==> src/rtl/slice_add_pkg.sv <==
// Shared constants and state encoding for the slice-serial adder.
package slice_add_pkg;

    localparam int unsigned SLICE_W = 4;

    typedef enum logic [1:0] {
        IDLE = 2'd0,
        RUN  = 2'd1,
        DONE = 2'd2
    } state_t;

endpackage

==> src/rtl/r4_adder.sv <==
// Gate-level 4-bit ripple-carry adder slice.
module r4_adder (
    input  logic [3:0] a,
    input  logic [3:0] b,
    input  logic       cin,
    output logic [3:0] s,
    output logic       cout
);

    logic [4:0] c;
    logic [3:0] p;
    logic [3:0] g;

    assign c[0] = cin;
    assign p    = a ^ b;
    assign g    = a & b;

    for (genvar i = 0; i < 4; i++) begin : g_bit
        assign s[i]     = p[i] ^ c[i];
        assign c[i+1]   = g[i] | (p[i] & c[i]);
    end

    assign cout = c[4];

endmodule

==> src/rtl/slice_add_seq.sv <==
// Multi-cycle WIDTH-bit adder using one 4-bit slice per clock, LSB first.
// Define SLICE_ADD_SEQ_SUB_EN to add a 'sub' input selecting A-B.
module slice_add_seq
    import slice_add_pkg::*;
#(
    parameter int unsigned NSLICES = 4,
    localparam int unsigned WIDTH  = SLICE_W * NSLICES
) (
    input  logic             clk,
    input  logic             rst,
    input  logic             in_valid,
    output logic             in_ready,
    input  logic [WIDTH-1:0] a,
    input  logic [WIDTH-1:0] b,
    input  logic             cin,
`ifdef SLICE_ADD_SEQ_SUB_EN
    input  logic             sub,
`endif
    output logic             out_valid,
    input  logic             out_ready,
    output logic [WIDTH-1:0] sum,
    output logic             cout
);

    localparam int unsigned IDXW = (NSLICES > 1) ? $clog2(NSLICES) : 1;
    localparam logic [IDXW-1:0] LAST = IDXW'(NSLICES - 1);

    state_t             state;
    logic [IDXW-1:0]    idx;
    logic [WIDTH-1:0]   a_r;
    logic [WIDTH-1:0]   b_r;
    logic               carry_r;
    logic [SLICE_W-1:0] slice_s;
    logic               slice_c;
    logic [WIDTH-1:0]   b_in;
    logic               c_in;

`ifdef SLICE_ADD_SEQ_SUB_EN
    // Subtract as A + ~B + 1; cout then reads as "no borrow".
    assign b_in = sub ? ~b : b;
    assign c_in = sub | cin;
`else
    assign b_in = b;
    assign c_in = cin;
`endif

    r4_adder u_slice (
        .a    (a_r[SLICE_W*idx +: SLICE_W]),
        .b    (b_r[SLICE_W*idx +: SLICE_W]),
        .cin  (carry_r),
        .s    (slice_s),
        .cout (slice_c)
    );

    always_ff @(posedge clk or posedge rst) begin
        if (rst) begin
            state     <= IDLE;
            idx       <= '0;
            a_r       <= '0;
            b_r       <= '0;
            carry_r   <= 1'b0;
            sum       <= '0;
            cout      <= 1'b0;
            out_valid <= 1'b0;
            in_ready  <= 1'b1;
        end else begin
            unique case (state)
                IDLE: begin
                    if (in_valid) begin
                        a_r      <= a;
                        b_r      <= b_in;
                        carry_r  <= c_in;
                        idx      <= '0;
                        in_ready <= 1'b0;
                        state    <= RUN;
                    end
                end
                RUN: begin
                    sum[SLICE_W*idx +: SLICE_W] <= slice_s;
                    carry_r                     <= slice_c;
                    idx                         <= idx + 1'b1;
                    if (idx == LAST) begin
                        cout      <= slice_c;
                        out_valid <= 1'b1;
                        state     <= DONE;
                    end
                end
                DONE: begin
                    if (out_ready) begin
                        out_valid <= 1'b0;
                        in_ready  <= 1'b1;
                        state     <= IDLE;
                    end
                end
                default: begin
                    state     <= IDLE;
                    out_valid <= 1'b0;
                    in_ready  <= 1'b1;
                end
            endcase
        end
    end

endmodule
==> config.mk <==
export PLATFORM = asap7
export DESIGN_NAME = slice_add_seq
export DESIGN_NICKNAME = d
export VERILOG_FILES = /design/src/rtl/slice_add_pkg.sv /design/src/rtl/r4_adder.sv /design/src/rtl/slice_add_seq.sv
export SDC_FILE = /design/constraint.sdc
export NUM_CORES = 1
export LEC_CHECK = 0
export ABC_AREA = 1
export CORE_MARGIN = 2
export CORE_UTILIZATION = 45
export CORNER = TC
export CTS_BUF_LIST = BUFx16f_ASAP7_75t_R
export CTS_CLUSTER_SIZE = 12
export DETAILED_ROUTE_END_ITERATION = 8
export DONT_BUFFER_PORTS = 1
export HOLD_SLACK_MARGIN = 2.0
export SLEW_MARGIN = 20
export SYNTH_ARGS = -nofsm -noshare
export SYNTH_HDL_FRONTEND = slang
export SYNTH_HIERARCHICAL = 1
export SYNTH_MINIMUM_KEEP_SIZE = 0
export SYNTH_SLANG_ARGS = --single-unit
==> constraint.sdc <==
# times in ps, capacitances in fF
create_clock -name clk -period 710 [get_ports clk]
set_clock_uncertainty 20 [all_clocks]
set_input_delay 71 -clock clk [delete_from_list [all_inputs] [get_ports clk]]
set_output_delay 71 -clock clk [all_outputs]
set_load 2 [all_outputs]
==> results of run 1 <==
## cell type report
| class | count | area share (%) |
|---|---|---|
| tie cells | 56 | 4.493 |
| well taps | 76 | 4.065 |
| multi-input cells | 189 | 38.73 |
| repair buffers | 5 | 1.016 |
| clock inverters | 3 | 0.3209 |
| inverters | 107 | 9.495 |
| flip-flops and latches | 56 | 38.94 |
| clock buffers | 5 | 2.942 |
## cells in the mapped netlist
cell type    instances
NAND3x1              2
NOR2x2               3
INVx2                3
INVx3               11
NOR2x1              32
INVx1               91
OAI21x1            118
TIEHIx1              1
AOI21x1              2
DFFASRHQNx1         56
BUFx6f               6
OR2x2                1
INVx5                2
AO21x1               1
FAx1                 4
BUFx3                1
BUFx12f              4
OR3x1                1
NAND2x1             20
NAND2x2              5
BUFx4f               3
BUFx2                3
## worst register-to-register path: cells and delay by family (launching register included)
family	cells	stage delay, ps
adders and majority gates	4	157
DFF	1	136
buffers and inverters	6	120
AOI/OAI and AO/OA	2	37
and+or+nand+nor	1	15
## layer usage
layer	part of all wire [%]	track usage (%)	wire, um	vias up
M6	0	0	0	0
M1	-	-	-	1145
M4	8.2	2.492	72	38
M5	6.3	2.378	56	0
M3	46	9.787	407	99
M2	39	11.51	347	1617
M7	0	0	0	-
## report_power, final
| part | switching (mW) | internal (mW) |
|---|---|---|
| Combinational | 0.253 | 0.105 |
| Clock | 0.0346 | 0.0499 |
| Sequential | 0.0350 | 0.155 |
## cell families (layout without fill, tap and decap cells)
family	after synthesis	in the layout	synth area share (%)
AO/OA/AOI/OAI	121	121	28.10
adder cells (fa/ha/maj)	4	4	1.629
buffers and inverters	124	120	15.45
flip-flops	56	56	42.35
other	1	56	0.08726
AND/OR/NAND/NOR	64	64	12.39
## cells in the final DEF (no fill, tap or decap)
master / instances
AO21x1: 1
AOI21x1: 2
BUFx16f: 5
BUFx3: 3
BUFx6f: 2
DFFASRHQNx1: 56
FAx1: 4
INVx1: 91
INVx2: 5
INVx3: 12
INVx5: 2
NAND2x1: 20
NAND2x2: 5
NAND3x1: 2
NOR2x1: 32
NOR2x2: 3
OAI21x1: 118
OR2x2: 1
OR3x1: 1
TIEHIx1: 56
## how the worst max path moves through the flow
stage	from	to	slack (ps)	cells past startpoint
after detailed placement	idx[1]$_DFFE_PP0P_	sum[15]$_DFFE_PP0P_	200	13
final	idx[1]$_DFFE_PP0P_	sum[3]$_DFFE_PP0P_	206	13
after CTS	idx[1]$_DFFE_PP0P_	sum[3]$_DFFE_PP0P_	205	13
after global placement	idx[1]$_DFFE_PP0P_	sum[3]$_DFFE_PP0P_	206	13
after floorplan	idx[0]$_DFFE_PP0P_	sum[11]$_DFFE_PP0P_	243	15
after global routing	idx[1]$_DFFE_PP0P_	sum[3]$_DFFE_PP0P_	183	13
## through the flow
stage	instance area [um^2]	hold WS (ps)	utilization [%]	cells	total power, mW
2_1_floorplan	52.53	34.73	-	425	0.5378
3_3_place_gp	52.44	36.22	48.79	487	0.5467
3_5_place_dp	52.44	37.14	48.79	487	0.5493
4_1_cts	54.22	8.426	50.45	495	0.6340
5_1_grt	54.51	5.945	50.72	497	0.6632
6_report	54.51	9.046	50.72	497	0.6325
## state kept, by name (all words and copies together), names as in the netlist, 2 cells and up
signal and cells:
a_r 16, b_r 16, idx 2, state 2
sum 16
==> results.toml, run 1 <==
[global_route]
globalRouteTotalUtil_pct = 5.314
globalRoute.totalOverflow = 0
first_pass_grt_wire_length_mm = 1.451
vias_in_the_first_global_route = 2843
pin_count_of_the_biggest_net_entering_global_routing = 36

[yosys]
post_syn_instances = 370
synth_area_per_cell_um2 = 0.1355
synth_top_area_share_pct = 42.35
post_synth_main_area_contributors = "DFFASRHQNx1, OAI21x1, INVx1"
netlist.top_cell.by_area = "DFFASRHQNx1"
ys_seq_elements = 56
syn_area_um2 = 50.13
yosysSeqAreaShare_pct = 42.35
yosys.cell_types.count = 22
number_of_warnings_issued_by_yosys = 33

[clock_tree]
ctsHoldBuffers = 0
cts_max_path_buffers = 2
clock_latency_ps = 43
cts_made_buffers = 5
tritoncts = "built"
postCtsSetupRepairBufs = 0
clk_transition_reported_paths_ps = 16
sinks_on_clock_net = 56
root_buffer_selected_by_cts = "BUFx16f"
cts.repair.resized = 0
clock_tree.htree_level_count = 2

[worst_setup_path]
crit_fanout = 12
critPathMaxStageDelay_ps = 136
critPathSlowestCell = "DFFASRHQNx1"
setup.worst_path.class = "reg2reg"
worstPathBufferInverterCount = 6
path_cells = "INVx5 -> OAI21x1 -> NAND2x1 -> FAx1 -> INVx3 -> FAx1 -> INVx3 -> FAx1 -> INVx3 -> FAx1 -> INVx3 -> INVx1 -> OAI21x1"
critical_path_arrival_ps = 509
timing.rr.start = "idx[1]$_DFFE_PP0P_"
cp_top_family = "adder cells"
worst_ep_required_time_ps = 716
crit-reg2reg-capture = "sum[3]$_DFFE_PP0P_"
ff2ff_setup_slack_ps = 206
kind_of_end_point_of_the_critical_path = "flip-flop"
ff2ff_path_depth = 13
timing.critical_path.from_type = "flip-flop"

[final_layout]
final_layout_size_suffix_gt1_share_pct = 9.026
finish.net_count = 461
filler_cell_count = 616
num_antenna_cells = 0
multi_input_comb_area_um2 = 21.11
synthToLayoutAreaGrowth_pct = 8.755
regArea_um2 = 21.23

[route]
drc = 0
wl_per_cell_um = 1.777
drtIter0Drc = 53
drt.antenna.violating_nets = 0
first_pass_iters = 3
routed-via-count = 2899
final_wirelength_um = 883
detail_route.vias_per_cell = 5.833

[timing]
finalSetupViolCount = 0
finalWorstSetupSlack_ps = 206.5
final.period_utilization_pct = 70.92
number_of_pins_with_negative_max_slew_slack_in_the_final_report = 0
slew_headroom_pct = 30.10
report.final.hold_viol_count = 0
sum_of_negative_setup_slack_ps = 0
rsz0062_at_grt = "false"
max_slew.worst_pin.slew_ps = 223.7
final.min_clock_period_ps = 503.5
clock.fmax_mhz = 1986

[placement]
placement.setup.worst_slack_ps = 199.6
routabilityCongestion = 0.5482
numPortBuffers = 0
hpwl_um = 675

[min_path]
min-delay-path-class = "in2reg"
hp-start = "a[5]"
end_point_of_the_worst_hold_path = "a_r[5]$_DFFE_PP0P_"
hold_path_depth = 2

[pwr]
power.ir.vdd_worst_mv = 3.988
leakagePower_nw = 31.22
p_per_area_nw_per_um2 = 11600

[run]
max_cap_violations = 0

[floorplan]
placement_rows = 38
die_area_um2 = 211.8
core_region_area_um2 = 107.5
chipHeight_um = 14.55
die_w_um = 14.55
boundaryPins = 56
start_util_pct = 46.64

[run_status]
outcome = "finished clean"
(Power assumes the default switching activity.)
==> run 2: changes to the inputs <==
ABC_AREA = 0   (was 1)
clock period = 410 ps   (was 710 ps; I/O delays follow)
==> results.toml, run 2 <==
[clock_tree]
sinks_on_clock_net = 56
cts.repair.resized = 0
clock_tree.htree_level_count = 2
clock_latency_ps = 42
cts_made_buffers = 5
tritoncts = "built"
clk_transition_reported_paths_ps = 13
root_buffer_selected_by_cts = "BUFx16f"
cts_max_path_buffers = 2

[route]
wl_per_cell_um = 1.771
detail_route.vias_per_cell = 6.174
detailroute.wirelength.m4_um = 82
drc = 0
routed-via-count = 2939
final_wirelength_um = 843
drt.antenna.violating_nets = 0
first_pass_iters = 4
wl_m2_um = 290
drtIter0Drc = 82
m3_wirelength_um = 428

[min_path]
end_point_of_the_worst_hold_path = "b_r[7]$_DFFE_PP0P_"
hold_path_depth = 2
min-delay-path-class = "in2reg"
hp-start = "b[7]"

[pwr]
p_sw_share_pct = 39.03
design_power_total_mw = 1.131
power.switching_mw = 0.4415
proportion_of_power_drawn_by_combinational_gates_pct = 57.6
clock_power_share_pct = 12.8
p_per_area_nw_per_um2 = 21340
seqPwrFrac_pct = 29.6
power.ir.vdd_worst_mv = 6.583
leakagePower_nw = 35.32
power.internal_mw = 0.6896

[run]
max_cap_violations = 0

[global_route]
pin_count_of_the_biggest_net_entering_global_routing = 56
globalRouteTotalUtil_pct = 5.425
first_pass_grt_wire_length_mm = 1.349
vias_in_the_first_global_route = 2693
globalRoute.totalOverflow = 0

[run_status]
outcome = "finished, violations left"
violations = "negative setup slack"

[floorplan]
boundaryPins = 56
die_w_um = 13.72
die_area_um2 = 188.3
placement_rows = 35
chipHeight_um = 13.72
core_region_area_um2 = 91.34
start_util_pct = 46.58

[yosys]
syn_area_um2 = 42.54
synth_top_area_share_pct = 49.90
ys_seq_elements = 56
yosys.cell_types.count = 32
yosysSeqAreaShare_pct = 49.90
synth_area_per_cell_um2 = 0.1509
number_of_warnings_issued_by_yosys = 33
yosys.cell_count.top_type = "DFFASRHQNx1"
post_syn_instances = 282
netlist.top_cell.by_area = "DFFASRHQNx1"
synth-async-reset-ratio_pct = 100.0
dominantRegCellSynth = "DFFASRHQNx1"
post_synth_main_area_contributors = "DFFASRHQNx1, OA21x2, NAND2x1"
cell_types_with_the_highest_counts_after_synthesis = "DFFASRHQNx1, NAND2x1, OA21x2"

[timing]
final.period_utilization_pct = 112.9
slew_headroom_pct = 46.38
clock.fmax_mhz = 2160
final.min_clock_period_ps = 463.0
finalSetupViolCount = 8
max_slew.worst_pin.slew_ps = 171.6
finalWorstSetupSlack_ps = -53.03
number_of_pins_with_negative_max_slew_slack_in_the_final_report = 0
rsz0062_at_grt = "true"
report.final.hold_viol_count = 0

[final_layout]
num_antenna_cells = 0
most-common-layout-cells = "DFFASRHQNx1, TIEHIx1, BUFx2, NAND2x1, OA21x2"
layoutNonFillerInstCount = 476
filler_cell_count = 501
final_layout_size_suffix_gt1_share_pct = 40.15
finish.net_count = 446
biggest_registers_after_layout = "a_r (16), b_r (16), sum (16)"
synthToLayoutAreaGrowth_pct = 24.57

[worst_setup_path]
path_cells = "BUFx6f -> NAND2x1 -> OA211x2 -> AO21x1 -> FAx1 -> INVx3 -> FAx1 -> INVx3 -> FAx1 -> INVx3 -> FAx1 -> INVx3 -> AND5x1 -> AO21x1"
crit-reg2reg-capture = "sum[3]$_DFFE_PP0P_"
timing.critical_path.from_type = "flip-flop"
critPathMaxStageDelay_ps = 62
timing.rr.start = "idx[0]$_DFFE_PP0P_"
critical_path_arrival_ps = 467
kind_of_end_point_of_the_critical_path = "flip-flop"
ff2ff_setup_slack_ps = -53
worst_ep_required_time_ps = 414
critPathSlowestCell = "DFFASRHQNx1"
crit_fanout = 10
ff2ff_path_depth = 14
setup.worst_path.class = "reg2reg"

[placement]
numPortBuffers = 0
routabilityCongestion = 0.5360
placed_cells_incl_taps = 413
placement.setup.worst_slack_ps = -58.52
hpwl_um = 625
## run 2: changes by cell type after synthesis, moves of 8 or more
cell and change:
AO21x1 +19, INVx1 -60, NAND2x1 +22, NOR2x1 -31, OA211x2 +8, OA21x2 +41
OAI21x1 -109, OR2x2 +8, OR5x1 +8
## run 2: power by group through the flow
stage / Combinational, mW / Clock, mW / Sequential (mW)
global placement: 0.626 / 0 / 0.338
floorplan: 0.570 / 0 / 0.331
global route: 0.687 / 0.151 / 0.340
detailed placement: 0.633 / 0 / 0.338
finish: 0.651 / 0.145 / 0.335
CTS: 0.654 / 0.146 / 0.335
## run 2: critical path, delay by kind of cell (launching register included)
kind                     cells  cell delay, ps
buffers and inverters        5              81
AND/OR/NAND/NOR              2              46
AO/OA/AOI/OAI                3              80
flip-flops                   1              62
adder cells (fa/ha/maj)      4             154
## run 2: worst max path at each step
stage	slack, ps	startpoint	endpoint
6_report	-53	idx[0]$_DFFE_PP0P_	sum[3]$_DFFE_PP0P_
5_1_grt	-67	idx[0]$_DFFE_PP0P_	sum[3]$_DFFE_PP0P_
4_1_cts	-54	idx[0]$_DFFE_PP0P_	sum[3]$_DFFE_PP0P_
3_5_place_dp	-59	idx[0]$_DFFE_PP0P_	sum[3]$_DFFE_PP0P_
3_3_place_gp	-51	idx[0]$_DFFE_PP0P_	sum[3]$_DFFE_PP0P_
2_1_floorplan	-62	idx[0]$_DFFE_PP0P_	sum[3]$_DFFE_PP0P_
## run 2: area by class of cell
cell class	count	area, um^2	area share, %
tap	70	2.041	3.851
tie	56	2.449	4.622
clock buffer	5	1.604	3.026
timing repair buffer	80	6.444	12.16
clock inverter	3	0.1750	0.3301
multi-input combinational	163	16.80	31.69
inverter	43	2.260	4.264
sequential	56	21.23	40.06
## run 2: metal layers
layer / up-vias / global-route usage [%] / share of wire, %
M2: 1619 / 11.14 / 34
M6: 0 / 0 / 0
M7: - / 0 / 0
M5: 0 / 2.003 / 4.9
M4: 38 / 2.204 / 9.7
M3: 171 / 11.09 / 51
M1: 1111 / - / -
## run 2: cells by family (layout without fill, tap and decap cells)
logic type      after synthesis  in the layout  share of synthesized area [%]
compound gates               82             82                          19.81
fa+ha+maj                     4              4                          1.919
buf+inv                      62            131                          10.52
flops                        56             56                          49.90
other cells                   1             56                         0.1028
simple gates                 77             77                          17.75
## run 2: through the flow
step                util, %  instance area (um^2)  TNS (ps)  hold slack (ps)
CTS                   57.30                 52.34    -224.3            2.135
global placement      51.67                 47.20    -208.7           0.8168
global route          58.02                 53.00    -330.5            1.205
floorplan                 -                 45.18    -292.8            30.24
finish                58.02                 53.00    -215.6            2.705
detailed placement    51.67                 47.20    -256.6           0.8077
## run 2: repair_timing
item,CTS,global route
pin swaps,4,0
hold buffers,45,9
setup buffers,1,0
setup endpoints to repair,10,10
endpoints found under the hold margin,37,9
==> run 3: changes to the inputs <==
clock period = 445 ps   (was 410 ps; I/O delays follow)
==> results.toml, run 3 (synthesis gave the netlist of run 2 again) <==
[timing]
hold_slack_ps = 3.541
final.period_utilization_pct = 104.2
rsz0062_at_grt = "true"
sum_of_negative_setup_slack_ps = -48.87
clock.fmax_mhz = 2156
report.final.hold_viol_count = 0
number_of_pins_with_negative_max_slew_slack_in_the_final_report = 0
max_slew.worst_pin.slew_ps = 132.5
finalSetupViolCount = 4
finalWorstSetupSlack_ps = -18.84
slew_headroom_pct = 58.60
final.min_clock_period_ps = 463.8

[global_route]
globalRoute.totalOverflow = 0
pin_count_of_the_biggest_net_entering_global_routing = 39
first_pass_grt_wire_length_mm = 1.274
vias_in_the_first_global_route = 2495
globalRouteTotalUtil_pct = 5.059

[final_layout]
num_antenna_cells = 0
final_layout_size_suffix_gt1_share_pct = 35.19
synthToLayoutAreaGrowth_pct = 19.26
most-common-layout-cells = "DFFASRHQNx1, TIEHIx1, NAND2x1, OA21x2, BUFx2"
finalInstanceArea_um2 = 50.74
finish.net_count = 418
biggest_registers_after_layout = "a_r (16), b_r (16), sum (16)"

[pwr]
seqPwrFrac_pct = 30.6
leakagePower_nw = 32.71
p_sw_share_pct = 39.41
power.ir.vdd_worst_mv = 5.494
power.internal_mw = 0.6078
p_per_area_nw_per_um2 = 19770
clock_power_share_pct = 13.1
design_power_total_mw = 1.003
proportion_of_power_drawn_by_combinational_gates_pct = 56.3
power.switching_mw = 0.3954

[worst_setup_path]
critical_path_arrival_ps = 467
crit_fanout = 10
ff2ff_setup_slack_ps = -19
setup.worst_path.class = "reg2reg"
kind_of_end_point_of_the_critical_path = "flip-flop"
ff2ff_path_depth = 14
timing.critical_path.from_type = "flip-flop"
crit-reg2reg-capture = "sum[3]$_DFFE_PP0P_"
timing.rr.start = "idx[0]$_DFFE_PP0P_"
worst_setup_startpoint = "idx[0]$_DFFE_PP0P_"
crit_path_end = "sum[3]$_DFFE_PP0P_"
worst_ep_required_time_ps = 448

[placement]
placement.setup.worst_slack_ps = -28.81
numPortBuffers = 0
routabilityCongestion = 0.5216
hpwl_um = 600.2
placed_area_um2 = 46.12

[floorplan]
die_area_um2 = 188.3
core_region_area_um2 = 91.34
chipHeight_um = 13.72
boundaryPins = 56
start_util_pct = 46.58
die_w_um = 13.72
placement_rows = 35

[run_status]
violations = "negative setup slack"
outcome = "finished, violations left"

[route]
routed-via-count = 2794
first_pass_iters = 2
drc = 0
wl_per_cell_um = 1.790
drtIter0Drc = 79
final_wirelength_um = 802
detail_route.vias_per_cell = 6.237
drt.antenna.violating_nets = 0

[min_path]
min-delay-path-class = "in2async"

[clock_tree]
clk_transition_reported_paths_ps = 13
cts_max_path_buffers = 2
clock_tree.htree_level_count = 2
cts.repair.resized = 0
clock_latency_ps = 43
root_buffer_selected_by_cts = "BUFx16f"
sinks_on_clock_net = 56
cts_made_buffers = 5
tritoncts = "built"

[run]
max_cap_violations = 0
run 3: changes by cell type in the layout (fill, tap and decap cells not counted):
cell    before  now
BUFx2       54   35
BUFx3       22   14
INVx1       30   32
INVx2        6    4
BUFx6f       4    3
run 3: power groups by stage:
stage	logic [mW]	clock network, mW	registers (mW)
after floorplan	0.526	0	0.305
final	0.564	0.132	0.307
after CTS	0.566	0.133	0.308
after detailed placement	0.556	0	0.311
after global placement	0.553	0	0.312
after global routing	0.596	0.138	0.312
run 3: worst max-delay path: stages (launching register included):
cell,delay (ps)
DFFASRHQNx1,62
BUFx6f,26
NAND2x1,9
OA211x2,34
AO21x1,28
FAx1,34
INVx3,12
FAx1,30
INVx3,12
FAx1,30
INVx3,12
FAx1,60
INVx3,19
AND5x1,38
AO21x1,17
run 3: routing by layer:
layer	share of wire [%]	global-route usage, %	wire, um
M7	0	0	0
M6	0	0	0
M5	4.5	1.644	36
M4	7.1	1.998	57
M3	48	9.707	384
M2	40	11.40	324
run 3: final cells by class:
type	instances	area, um^2
Clock buffer	5	1.604
Clock inverter	3	0.1458
Fill cell	506	40.61
Inverter	43	2.260
Multi-Input combinational cell	163	16.80
Sequential cell	56	21.23
Tap cell	70	2.041
Tie cell	56	2.449
Timing Repair Buffer	52	4.214
run 3: what timing repair did:
item	CTS	global route
setup endpoints to repair	4	5
pin swaps	4	0
cloned	0	0
hold buffers	35	0
endpoints found under the hold margin	57	0
setup buffers	2	1
run 3: metrics by stage:
stage                     std cells  util [%]
after CTS                       447     55.39
after global placement          402     50.49
final                           448     55.55
after global routing            448     55.55
after floorplan                 337         -
after detailed placement        402     50.49
run 3: worst min path at each step:
stage | to | cells after the start | start
2_1_floorplan | state[1]$_DFFE_PP0P_ | 2 | out_ready
3_3_place_gp | carry_r$_DFFE_PP0P_ | 1 | rst
3_5_place_dp | out_valid$_DFFE_PP0P_ | 1 | rst
4_1_cts | b_r[15]$_DFFE_PP0P_ | 2 | b[15]
5_1_grt | a_r[13]$_DFFE_PP0P_ | 2 | a[13]
6_report | out_valid$_DFFE_PP0P_ | 2 | rst
